==> src/rtl/ps2_rx_if.sv <==
`default_nettype none
// ============================================================================
//  Module      : ps2_rx_if
//  Description : Consumer-side bundle of the PS/2 receiver. Carries the FIFO
//                head byte, its valid/ready handshake, the occupancy count
//                and the three one-cycle status pulses.
//                  data        head byte (meaningful only while valid=1)
//                  valid       FIFO non-empty
//                  ready       consumer takes the head byte on valid&ready
//                  parity_err  frame dropped for bad odd parity
//                  frame_err   frame dropped for bad stop bit or timeout
//                  overflow    good byte dropped because the FIFO was full
//                  count       FIFO occupancy, 0..FIFO_DEPTH
//                master = receiver side, slave = consumer side.
//  Revision    : 1.0  initial release
// ============================================================================
interface ps2_rx_if #(
    parameter int FIFO_DEPTH = 8
);
    localparam int CW = $clog2(FIFO_DEPTH) + 1;

    logic [7:0]    data;
    logic          valid;
    logic          ready;
    logic          parity_err;
    logic          frame_err;
    logic          overflow;
    logic [CW-1:0] count;

    modport master (
        output data, valid, parity_err, frame_err, overflow, count,
        input  ready
    );

    modport slave (
        input  data, valid, parity_err, frame_err, overflow, count,
        output ready
    );
endinterface
`default_nettype wire

==> src/rtl/ps2_rx.sv <==
`default_nettype none
// ============================================================================
//  Module      : ps2_rx
//  Description : PS/2 device-to-host receiver. Synchronises and glitch-filters
//                ps2_clk, samples ps2_dat on each filtered falling edge,
//                assembles 11-bit frames (start, 8 data LSB-first, odd parity,
//                stop), checks them and queues good bytes in a small FIFO.
//  Ports       : clk100   sole clock (rising edge)
//                rst_n    asynchronous active-low reset
//                ps2_clk  asynchronous PS/2 clock, idle high
//                ps2_dat  asynchronous PS/2 data, idle high
//                rx       ps2_rx_if.master: data/valid/ready/count + pulses
//  Revision    : 1.0  initial release
// ============================================================================
module ps2_rx #(
    parameter int FILTER_LEN     = 8,
    parameter int TIMEOUT_CYCLES = 200000,
    parameter int FIFO_DEPTH     = 8
) (
    input  wire       clk100,
    input  wire       rst_n,
    input  wire       ps2_clk,
    input  wire       ps2_dat,
    ps2_rx_if.master  rx
);
    localparam int AW = $clog2(FIFO_DEPTH);
    localparam int CW = AW + 1;

    localparam logic [1:0] S_IDLE   = 2'd0;
    localparam logic [1:0] S_DATA   = 2'd1;
    localparam logic [1:0] S_PARITY = 2'd2;
    localparam logic [1:0] S_STOP   = 2'd3;

    // ------------------------------------------------------------------
    // Input synchronisers (idle-high lines, so flops reset to 1)
    // ------------------------------------------------------------------
    logic clk_s1, clk_s2, dat_s1, dat_s2;

    always_ff @(posedge clk100 or negedge rst_n) begin
        if (!rst_n) begin
            clk_s1 <= 1'b1;
            clk_s2 <= 1'b1;
            dat_s1 <= 1'b1;
            dat_s2 <= 1'b1;
        end else begin
            clk_s1 <= ps2_clk;
            clk_s2 <= clk_s1;
            dat_s1 <= ps2_dat;
            dat_s2 <= dat_s1;
        end
    end

    // ------------------------------------------------------------------
    // Clock filter: follow the synchronised level only after it has
    // differed from the filtered level for FILTER_LEN straight cycles.
    // fall is registered together with the filtered level so it is high
    // during exactly the first cycle the filtered clock reads 0.
    // ------------------------------------------------------------------
    logic       filt_clk;
    logic [7:0] run_cnt;
    logic       fall;

    always_ff @(posedge clk100 or negedge rst_n) begin
        if (!rst_n) begin
            filt_clk <= 1'b1;
            run_cnt  <= 8'd0;
            fall     <= 1'b0;
        end else begin
            fall <= 1'b0;
            if (clk_s2 != filt_clk) begin
                if (run_cnt == 8'(FILTER_LEN - 1)) begin
                    filt_clk <= clk_s2;
                    run_cnt  <= 8'd0;
                    fall     <= filt_clk & ~clk_s2;
                end else begin
                    run_cnt <= run_cnt + 8'd1;
                end
            end else begin
                run_cnt <= 8'd0;
            end
        end
    end

    // ------------------------------------------------------------------
    // Frame FSM
    // ------------------------------------------------------------------
    logic [1:0]  state, state_nxt;
    logic [2:0]  bit_cnt;
    logic [7:0]  shreg;
    logic        par_bit;
    logic [19:0] to_cnt;
    logic        timeout;

    logic start_frame, shift_en, par_en;
    logic bad_stop, bad_par, good_frame;

    // A fall cycle always makes progress, so the watchdog only fires on
    // cycles without one.
    assign timeout = (state != S_IDLE) && !fall &&
                     (to_cnt == 20'(TIMEOUT_CYCLES - 1));

    always_ff @(posedge clk100 or negedge rst_n) begin
        if (!rst_n) state <= S_IDLE;
        else        state <= state_nxt;
    end

    always_comb begin
        state_nxt = state;
        if (timeout) begin
            state_nxt = S_IDLE;
        end else if (fall) begin
            case (state)
                S_IDLE:   if (!dat_s2) state_nxt = S_DATA;
                S_DATA:   if (bit_cnt == 3'd7) state_nxt = S_PARITY;
                S_PARITY: state_nxt = S_STOP;
                default:  state_nxt = S_IDLE;
            endcase
        end
    end

    always_comb begin
        start_frame = fall && (state == S_IDLE) && !dat_s2;
        shift_en    = fall && (state == S_DATA);
        par_en      = fall && (state == S_PARITY);
        bad_stop    = 1'b0;
        bad_par     = 1'b0;
        good_frame  = 1'b0;
        if (fall && (state == S_STOP)) begin
            // Stop-bit error wins; parity is only judged on a clean stop.
            bad_stop   = !dat_s2;
            bad_par    = dat_s2 && !(^{shreg, par_bit});
            good_frame = dat_s2 &&  (^{shreg, par_bit});
        end
    end

    // Frame datapath and the registered result of the stop-bit decision.
    logic       push_pend;
    logic [7:0] push_byte;
    logic       parity_err_q, frame_err_q;

    always_ff @(posedge clk100 or negedge rst_n) begin
        if (!rst_n) begin
            bit_cnt      <= 3'd0;
            shreg        <= 8'd0;
            par_bit      <= 1'b0;
            to_cnt       <= 20'd0;
            push_pend    <= 1'b0;
            push_byte    <= 8'd0;
            parity_err_q <= 1'b0;
            frame_err_q  <= 1'b0;
        end else begin
            if (fall || (state == S_IDLE) || timeout) to_cnt <= 20'd0;
            else                                       to_cnt <= to_cnt + 20'd1;

            if (start_frame) begin
                bit_cnt <= 3'd0;
                shreg   <= 8'd0;
            end else if (shift_en) begin
                bit_cnt <= bit_cnt + 3'd1;
                shreg   <= {dat_s2, shreg[7:1]};
            end

            if (par_en) par_bit <= dat_s2;

            parity_err_q <= bad_par;
            frame_err_q  <= bad_stop || timeout;
            push_pend    <= good_frame;
            if (good_frame) push_byte <= shreg;
        end
    end

    // ------------------------------------------------------------------
    // Receive FIFO. When full, a push is still accepted if the head is
    // popped on the same cycle (the freed slot is the one being written).
    // ------------------------------------------------------------------
    logic [7:0]    mem [FIFO_DEPTH];
    logic [AW-1:0] wr_ptr, rd_ptr;
    logic [CW-1:0] cnt;
    logic          empty, full, pop, wr_en, overflow_q;

    assign empty = (cnt == '0);
    assign full  = (cnt == CW'(FIFO_DEPTH));
    assign pop   = !empty && rx.ready;
    assign wr_en = push_pend && (!full || pop);

    always_ff @(posedge clk100) begin
        if (wr_en) mem[wr_ptr] <= push_byte;
    end

    always_ff @(posedge clk100 or negedge rst_n) begin
        if (!rst_n) begin
            wr_ptr     <= '0;
            rd_ptr     <= '0;
            cnt        <= '0;
            overflow_q <= 1'b0;
        end else begin
            if (wr_en) wr_ptr <= wr_ptr + 1'b1;
            if (pop)   rd_ptr <= rd_ptr + 1'b1;
            case ({wr_en, pop})
                2'b10:   cnt <= cnt + 1'b1;
                2'b01:   cnt <= cnt - 1'b1;
                default: cnt <= cnt;
            endcase
            overflow_q <= push_pend && full && !pop;
        end
    end

    assign rx.data       = empty ? 8'h00 : mem[rd_ptr];
    assign rx.valid      = !empty;
    assign rx.count      = cnt;
    assign rx.parity_err = parity_err_q;
    assign rx.frame_err  = frame_err_q;
    assign rx.overflow   = overflow_q;

endmodule
`default_nettype wire

==> src/flat_wrapper.sv <==
// flat-port wrapper written by rule: the top's interface ports become plain ports
module ps2_rx_flat 
#(
    parameter int FILTER_LEN     = 8,
    parameter int TIMEOUT_CYCLES = 200000,
    parameter int FIFO_DEPTH     = 8
)
  (clk100, rst_n, ps2_clk, ps2_dat, rx_data, rx_valid, rx_parity_err, rx_frame_err, rx_overflow, rx_count, rx_ready);
  ps2_rx_if #(.FIFO_DEPTH(FIFO_DEPTH)) rx_i ();
  input  wire clk100;
  input  wire rst_n;
  input  wire ps2_clk;
  input  wire ps2_dat;
  output wire logic [$bits(rx_i.data)-1:0] rx_data;
  output wire logic [$bits(rx_i.valid)-1:0] rx_valid;
  output wire logic [$bits(rx_i.parity_err)-1:0] rx_parity_err;
  output wire logic [$bits(rx_i.frame_err)-1:0] rx_frame_err;
  output wire logic [$bits(rx_i.overflow)-1:0] rx_overflow;
  output wire logic [$bits(rx_i.count)-1:0] rx_count;
  input wire logic [$bits(rx_i.ready)-1:0] rx_ready;
  assign rx_data = rx_i.data;
  assign rx_valid = rx_i.valid;
  assign rx_parity_err = rx_i.parity_err;
  assign rx_frame_err = rx_i.frame_err;
  assign rx_overflow = rx_i.overflow;
  assign rx_count = rx_i.count;
  assign rx_i.ready = rx_ready;
  ps2_rx #(.FILTER_LEN(FILTER_LEN), .TIMEOUT_CYCLES(TIMEOUT_CYCLES), .FIFO_DEPTH(FIFO_DEPTH)) u_core (.clk100(clk100), .rst_n(rst_n), .ps2_clk(ps2_clk), .ps2_dat(ps2_dat), .rx(rx_i));
endmodule
==> config.mk <==
export PLATFORM = ihp-sg13g2
export DESIGN_NAME = ps2_rx_flat
export DESIGN_NICKNAME = d
export VERILOG_FILES = /design/src/rtl/ps2_rx_if.sv /design/src/rtl/ps2_rx.sv /design/src/flat_wrapper.sv
export SDC_FILE = /design/constraint.sdc
export NUM_CORES = 1
export LEC_CHECK = 0
export BUFFER_PORTS_ARGS = -buffer_cell sg13g2_buf_4
export CORE_MARGIN = 22
export CORE_UTILIZATION = 55
export CTS_CLUSTER_DIAMETER = 120
export CTS_CLUSTER_SIZE = 7
export DETAILED_ROUTE_END_ITERATION = 10
export HOLD_SLACK_MARGIN = 0.15
export PLACE_DENSITY_LB_ADDON = 0.12
export SLEW_MARGIN = 25
export SYNTH_ARGS = -nofsm -noshare
export SYNTH_HDL_FRONTEND = slang
export SYNTH_SLANG_ARGS = --single-unit
==> constraint.sdc <==
create_clock -name clk100 -period 1.35 [get_ports clk100]
set_input_delay 0.135 -clock clk100 [delete_from_list [all_inputs] [get_ports clk100]]
set_output_delay 0.135 -clock clk100 [all_outputs]
set_load 0.02 [all_outputs]
Word-level counts from Yosys, hierarchy flattened --
Memory sizes are Yosys's and may differ from the RTL's. Index checks and enable logic that the tools add are counted.
Storage, ports and cells: output and inout port bits 16, bits in writable memories 64, memories kept 1, bits in registers 70, input bits 5, logic and storage cells 95
Memories:
- u_core.mem | words 8, width 8, read ports 1, clocked after memory_dff 0, wr ports 1, line ps2_rx.sv:176 | logic [7:0] mem [FIFO_DEPTH];
Cells by class: eq/ne operators 12, bitwise gates (word level) 2, reduce and logical (&&, ||, !) cells 32, add/subtract/negate cells 7, multiplexer cells 21
Operator list (count):
- $mux 8 | 5
- $add 20x1->20 const B | 1
- $eq 20x18->1 const B | 1
- $mux 20 | 1
- $logic_and 1x1->1 | 13
- $add 3x1->3 const B | 3
- $reduce_xor 9->1 | 1
- $add 8x1->8 const B | 1
- $eq 8x3->1 const B | 1
- $mux 2 | 4
- $pmux 4 s2 | 1
- $reduce_bool 2->1 | 4
- $mux 1 | 7
- $eq 2x2->1 const B | 3
- $logic_not 1->1 | 6
- $mux 3 | 2
- $pmux 2 s3 | 1
- $add 4x1->4 const B | 1
- $eq 2x1->1 const B | 2
- $eq 4x4->1 const B | 1
- $logic_not 4->1 | 1
- $logic_or 1x1->1 | 4
- $sub 4x1->4 const B | 1
- $eq 3x3->1 const B | 1
- 8 further kinds | 8

Logic depth before layout (Yosys ltp) --
word-level depth 7, gate-level depth with buffers 8, mapped depth without buffers 6

Worst setup path before layout --
No wires, ideal clock.
kind reg-to-reg, start reg u_core.cnt[1] (netlist: u_core.rx.count[1]), end reg u_core.cnt[0] (netlist: u_core.rx.count[0]), required time 1.222 ns, setup time 0.128 ns, data arrival time 1.107 ns, clock period less this slack 1.235 ns, path slack 0.115 ns, cell stages (with the launch flop) 8, cells stage by stage dfrbpq_1 buf_4 nor4_2 inv_1 nand2_1 nor2_1 a21oi_1 xnor2_1
Between the ends: longest elaborated chain between the ends 7
RTL lines:
- from (decl) | line ps2_rx.sv:178 | logic [CW-1:0] cnt;
- from (signal assigned) | line ps2_rx.sv:200 | 2'b10: cnt <= cnt + 1'b1;
- from (signal assigned) | line ps2_rx.sv:201 | 2'b01: cnt <= cnt - 1'b1;
- from (signal assigned) | line ps2_rx.sv:202 | default: cnt <= cnt;
- $logic_not 4->1 (*) | line ps2_rx.sv:181 | assign empty = (cnt == '0);
- $logic_not 1->1 (*)
- net rx_valid | line flat_wrapper.sv:15 | output wire logic [$bits(rx_i.valid)-1:0] rx_valid;
- $logic_and 1x1->1 (*) | line ps2_rx.sv:183 | assign pop = !empty && rx.ready;
- $logic_or 1x1->1 | line ps2_rx.sv:184 | assign wr_en = push_pend && (!full || pop);
- $logic_and 1x1->1 | line ps2_rx.sv:184
- $eq 2x1->1 or $eq 2x2->1 (tied branches) | line ps2_rx.sv:199 | case ({wr_en, pop})
- $pmux 4 s2 or $reduce_bool 2->1 (tied branches)
The timed path passes the listed nets; every way through them passes the cells marked *. A chain may end at the register's enable or synchronous reset.

Worst setup path after layout --
start reg u_core.rd_ptr[0], end out rx_data[4]
Between the ends: longest elaborated chain between the ends 2
RTL lines:
- from (decl) | line ps2_rx.sv:177 | logic [AW-1:0] wr_ptr, rd_ptr;
- from (signal assigned) | line ps2_rx.sv:198 | if (pop) rd_ptr <= rd_ptr + 1'b1;
- $mem_v2 8x8
- $mux 8 | line ps2_rx.sv:208 | assign rx.data = empty ? 8'h00 : mem[rd_ptr];
- to (decl) | line flat_wrapper.sv:14 | output wire logic [$bits(rx_i.data)-1:0] rx_data;
No other way between the ends.

==> results.cfg <==
[drt]
metal3_length_um = 7090
wl_metal2_um = 10210
wl_um = 17540
wire_per_inst_um = 25.87
vias_per_cell = 5.993
dr_wl_metal4_um = 223
drc = 0
num_vias = 4063
ant_nets = 0
drt-initial-drc-count = 177
first_pass_iters = 4

[worst_setup_path]
worstSetupPathType = reg2out
max_stage_delay_ns = 0.21
cp_max_fo = 8
path_cells = buf_8 > mux4_1 > nand2b_1 > a21oi_2 > buf_8
slowest_stage = dfrbpq_2
start_kind = flip-flop
cp-end-kind = output pin
crit_arrival_ns = 1.17
required_ns = 1.22
cpMostUsedCell = buf_8

[placement]
io_buffers = 20
dp_hpwl_um = 12310
routabilityCongestion = 0.4912

[floorplanning]
ios = 21
start_util_pct = 56.71
die_w_um = 187.9
die_area_um2 = 35290
core_um2 = 20070
row_count = 37
taps = 0
chipHeight_um = 187.9

[synthesis]
synth_most_common_cell = dfrbpq_1
syn_inst = 525
synth_area_leaders = dfrbpq_1 (58%), mux2_1 (12%), mux4_1 (5.4%), xnor2_1 (3.7%), nor2_1 (2.7%)
yosysWarnings = 1
ys_seq_area_share_pct = 57.67
synth_flop_cell = dfrbpq_1
synth_cell_types = 32
synth_area_per_cell_um2 = 21.68
synth-seq-cells = 134
synth.cell_area_um2 = 11380
synth_top_area_share_pct = 57.67
synth_common_cells = dfrbpq_1 (134), mux2_1 (75), nor2_1 (42)
yosys.area.top_type = dfrbpq_1

[clock_tree]
cts_buffers = 49
clk_latency_ns = 0.37
cts_buffer_depth = 3
clock_sinks = 134
htreeDepth = 5
clk_pin_slew_ns = 0.03
ctsRootBufferMaster = buf_8
tritoncts = built

[run_status]
status = complete, but fails checks
failed_checks = max-fanout violations

[timing]
relSlewSlack_pct = 87.43
hold_viol = 0
drv_slew = 0
skew_ns = 0.01772
fin_crit_ns = 1.303
fin_tns_setup_ns = 0
setup_viol = 0
rsz0062_at_grt = yes
tightestPinTransition_ns = 0.3152
period_share_pct = 96.51
drv_fanout = 1
fmax_mhz = 767.5

[power_and_ir_drop]
power_density_nw_per_um2 = 855.1
p_total_mw = 11.97
ir_drop_uv = 6556
total_leakage_power_nw = 483.4

[global_routing]
grt_pass1_vias = 4394
grt_usage_pct = 6.890
grt_max_degree = 17
overflow = 0
antenna_found_initial = 0
grt_pass1_wl_um = 28620

[hold_path]
hp-class = reg2reg

[finish]
syn_to_final_growth_pct = 23.02
drive_above_1_share_pct = 14.90
nNetsFinal = 679
fin_util_pct = 69.76
antenna_cells = 0

[job]
drv_cap = 0
==> state kept, by name (all words and copies together) (netlist names), 2 cells and up <==
signal,count
u_core.wr_ptr,3
u_core.mem,64
u_core.to_cnt,20
u_core.push_byte,8
u_core.run_cnt,8
u_core.rx.count,4
u_core.state,2
u_core.rd_ptr,3
u_core.shreg,8
u_core.bit_cnt,3
==> through the flow <==
stage               cell area [um^2]  hold slack (ns)  worst slack (ns)  cells
floorplan                      11840           0.1836            0.1151    588
global placement               12210           0.1845            0.1188    617
detailed placement             12210           0.1858           0.04668    617
CTS                            13890           0.1944         -0.003053    677
global route                   14000           0.1940          -0.02070    678
finish                         14000           0.1938           0.04705    678
==> kinds of logic after synthesis <==
group | after synthesis | share of synthesized area (%)
buffers and inverters | 59 | 3.953
other | 1 | 0.06376
and+or+nand+nor | 160 | 12.40
xor gates and xnor gates | 43 | 5.483
muxes | 91 | 17.31
AOI/OAI and AO/OA | 37 | 3.124
DFF | 134 | 57.67
==> cell usage in the layout (no fill, tap or decap) <==
| cell | synthesis | routed |
|---|---|---|
| nor3_1 | 5 | 4 |
| nand2b_2 | 0 | 1 |
| nand3b_1 | 2 | 2 |
| and2_1 | 1 | 1 |
| a21oi_2 | 1 | 7 |
| o21ai_1 | 12 | 12 |
| and3_1 | 6 | 6 |
| nor4_1 | 8 | 7 |
| mux2_1 | 75 | 75 |
| buf_16 | 0 | 16 |
| a21oi_1 | 20 | 14 |
| inv_1 | 16 | 22 |
| or2_1 | 3 | 3 |
| or4_1 | 1 | 1 |
| nor4_2 | 2 | 3 |
| a21o_1 | 2 | 2 |
| buf_1 | 27 | 36 |
| dfrbpq_1 | 134 | 132 |
| and4_1 | 2 | 2 |
| buf_2 | 12 | 9 |
| or3_1 | 3 | 3 |
| dlygate4sd3_1 | 0 | 4 |
| buf_4 | 4 | 18 |
| nor2b_1 | 4 | 4 |
| mux4_1 | 16 | 16 |
| tiehi | 1 | 64 |
| xnor2_1 | 29 | 29 |
| nor3_2 | 0 | 1 |
| a22oi_1 | 1 | 1 |
| nand3_1 | 17 | 17 |
| nor2_1 | 42 | 42 |
| nand2_1 | 41 | 41 |
| a221oi_1 | 1 | 1 |
| nand4_1 | 8 | 8 |
| dfrbpq_2 | 0 | 2 |
| nand2b_1 | 15 | 14 |
| buf_8 | 0 | 44 |
| xor2_1 | 14 | 14 |
==> cell type report <==
type / count / area [um^2]
clock inverters: 6 / 32.66
clock buffers: 49 / 1504
repair buffers: 78 / 929.0
multi-input cells: 331 / 4418
inverters: 16 / 87.09
tie cells: 64 / 464.5
flip-flops and latches: 134 / 6568
fillers: 878 / 6069
==> worst max-delay path, delay by kind of cell, from the launching register on <==
kind / cells / cell delay, ns
AO/OA/AOI/OAI: 1 / 0.11
multiplexers: 1 / 0.21
buffers and inverters: 2 / 0.21
flip-flops: 1 / 0.21
AND/OR/NAND/NOR: 1 / 0.08
==> path summary, 6_finish.rpt <==
check                                    from  cells past startpoint  slack, ns                to
max                          u_core.rd_ptr[0]                      5       0.05        rx_data[4]
min                             u_core.dat_s1                      0       0.19     u_core.dat_s2
max reg2reg                u_core.rx.count[3]                      7       0.10  u_core.mem[0][5]
min reg2reg                     u_core.dat_s1                      0       0.19     u_core.dat_s2
max in group asynchronous               rst_n                      4       0.54  u_core.rd_ptr[0]
min in group asynchronous               rst_n                      2       0.34   u_core.filt_clk
==> per-layer routing <==
metal | global-route usage, % | vias up | part of all wire, %
Metal5 | 0 | - | 0.086
Metal4 | 0 | 2 | 1.3
Metal3 | 10.19 | 50 | 40
Metal2 | 18.32 | 1847 | 58
Metal1 | - | 2164 | -
==> where the power goes <==
part           internal [mW]  switching (mW)
combinational          0.830           0.499
clock                   3.52            1.43
sequential              5.59          0.0996
==> what timing repair did <==
| action | in CTS | in global routing |
|---|---|---|
| endpoints found under the hold margin | 26 | 0 |
| setup endpoints to repair | 8 | 22 |
| pin swaps | 0 | 4 |
| gates resized for setup | 13 | 14 |
| hold buffers | 4 | 0 |
| setup buffers | 1 | 1 |
(Power assumes the default switching activity.)
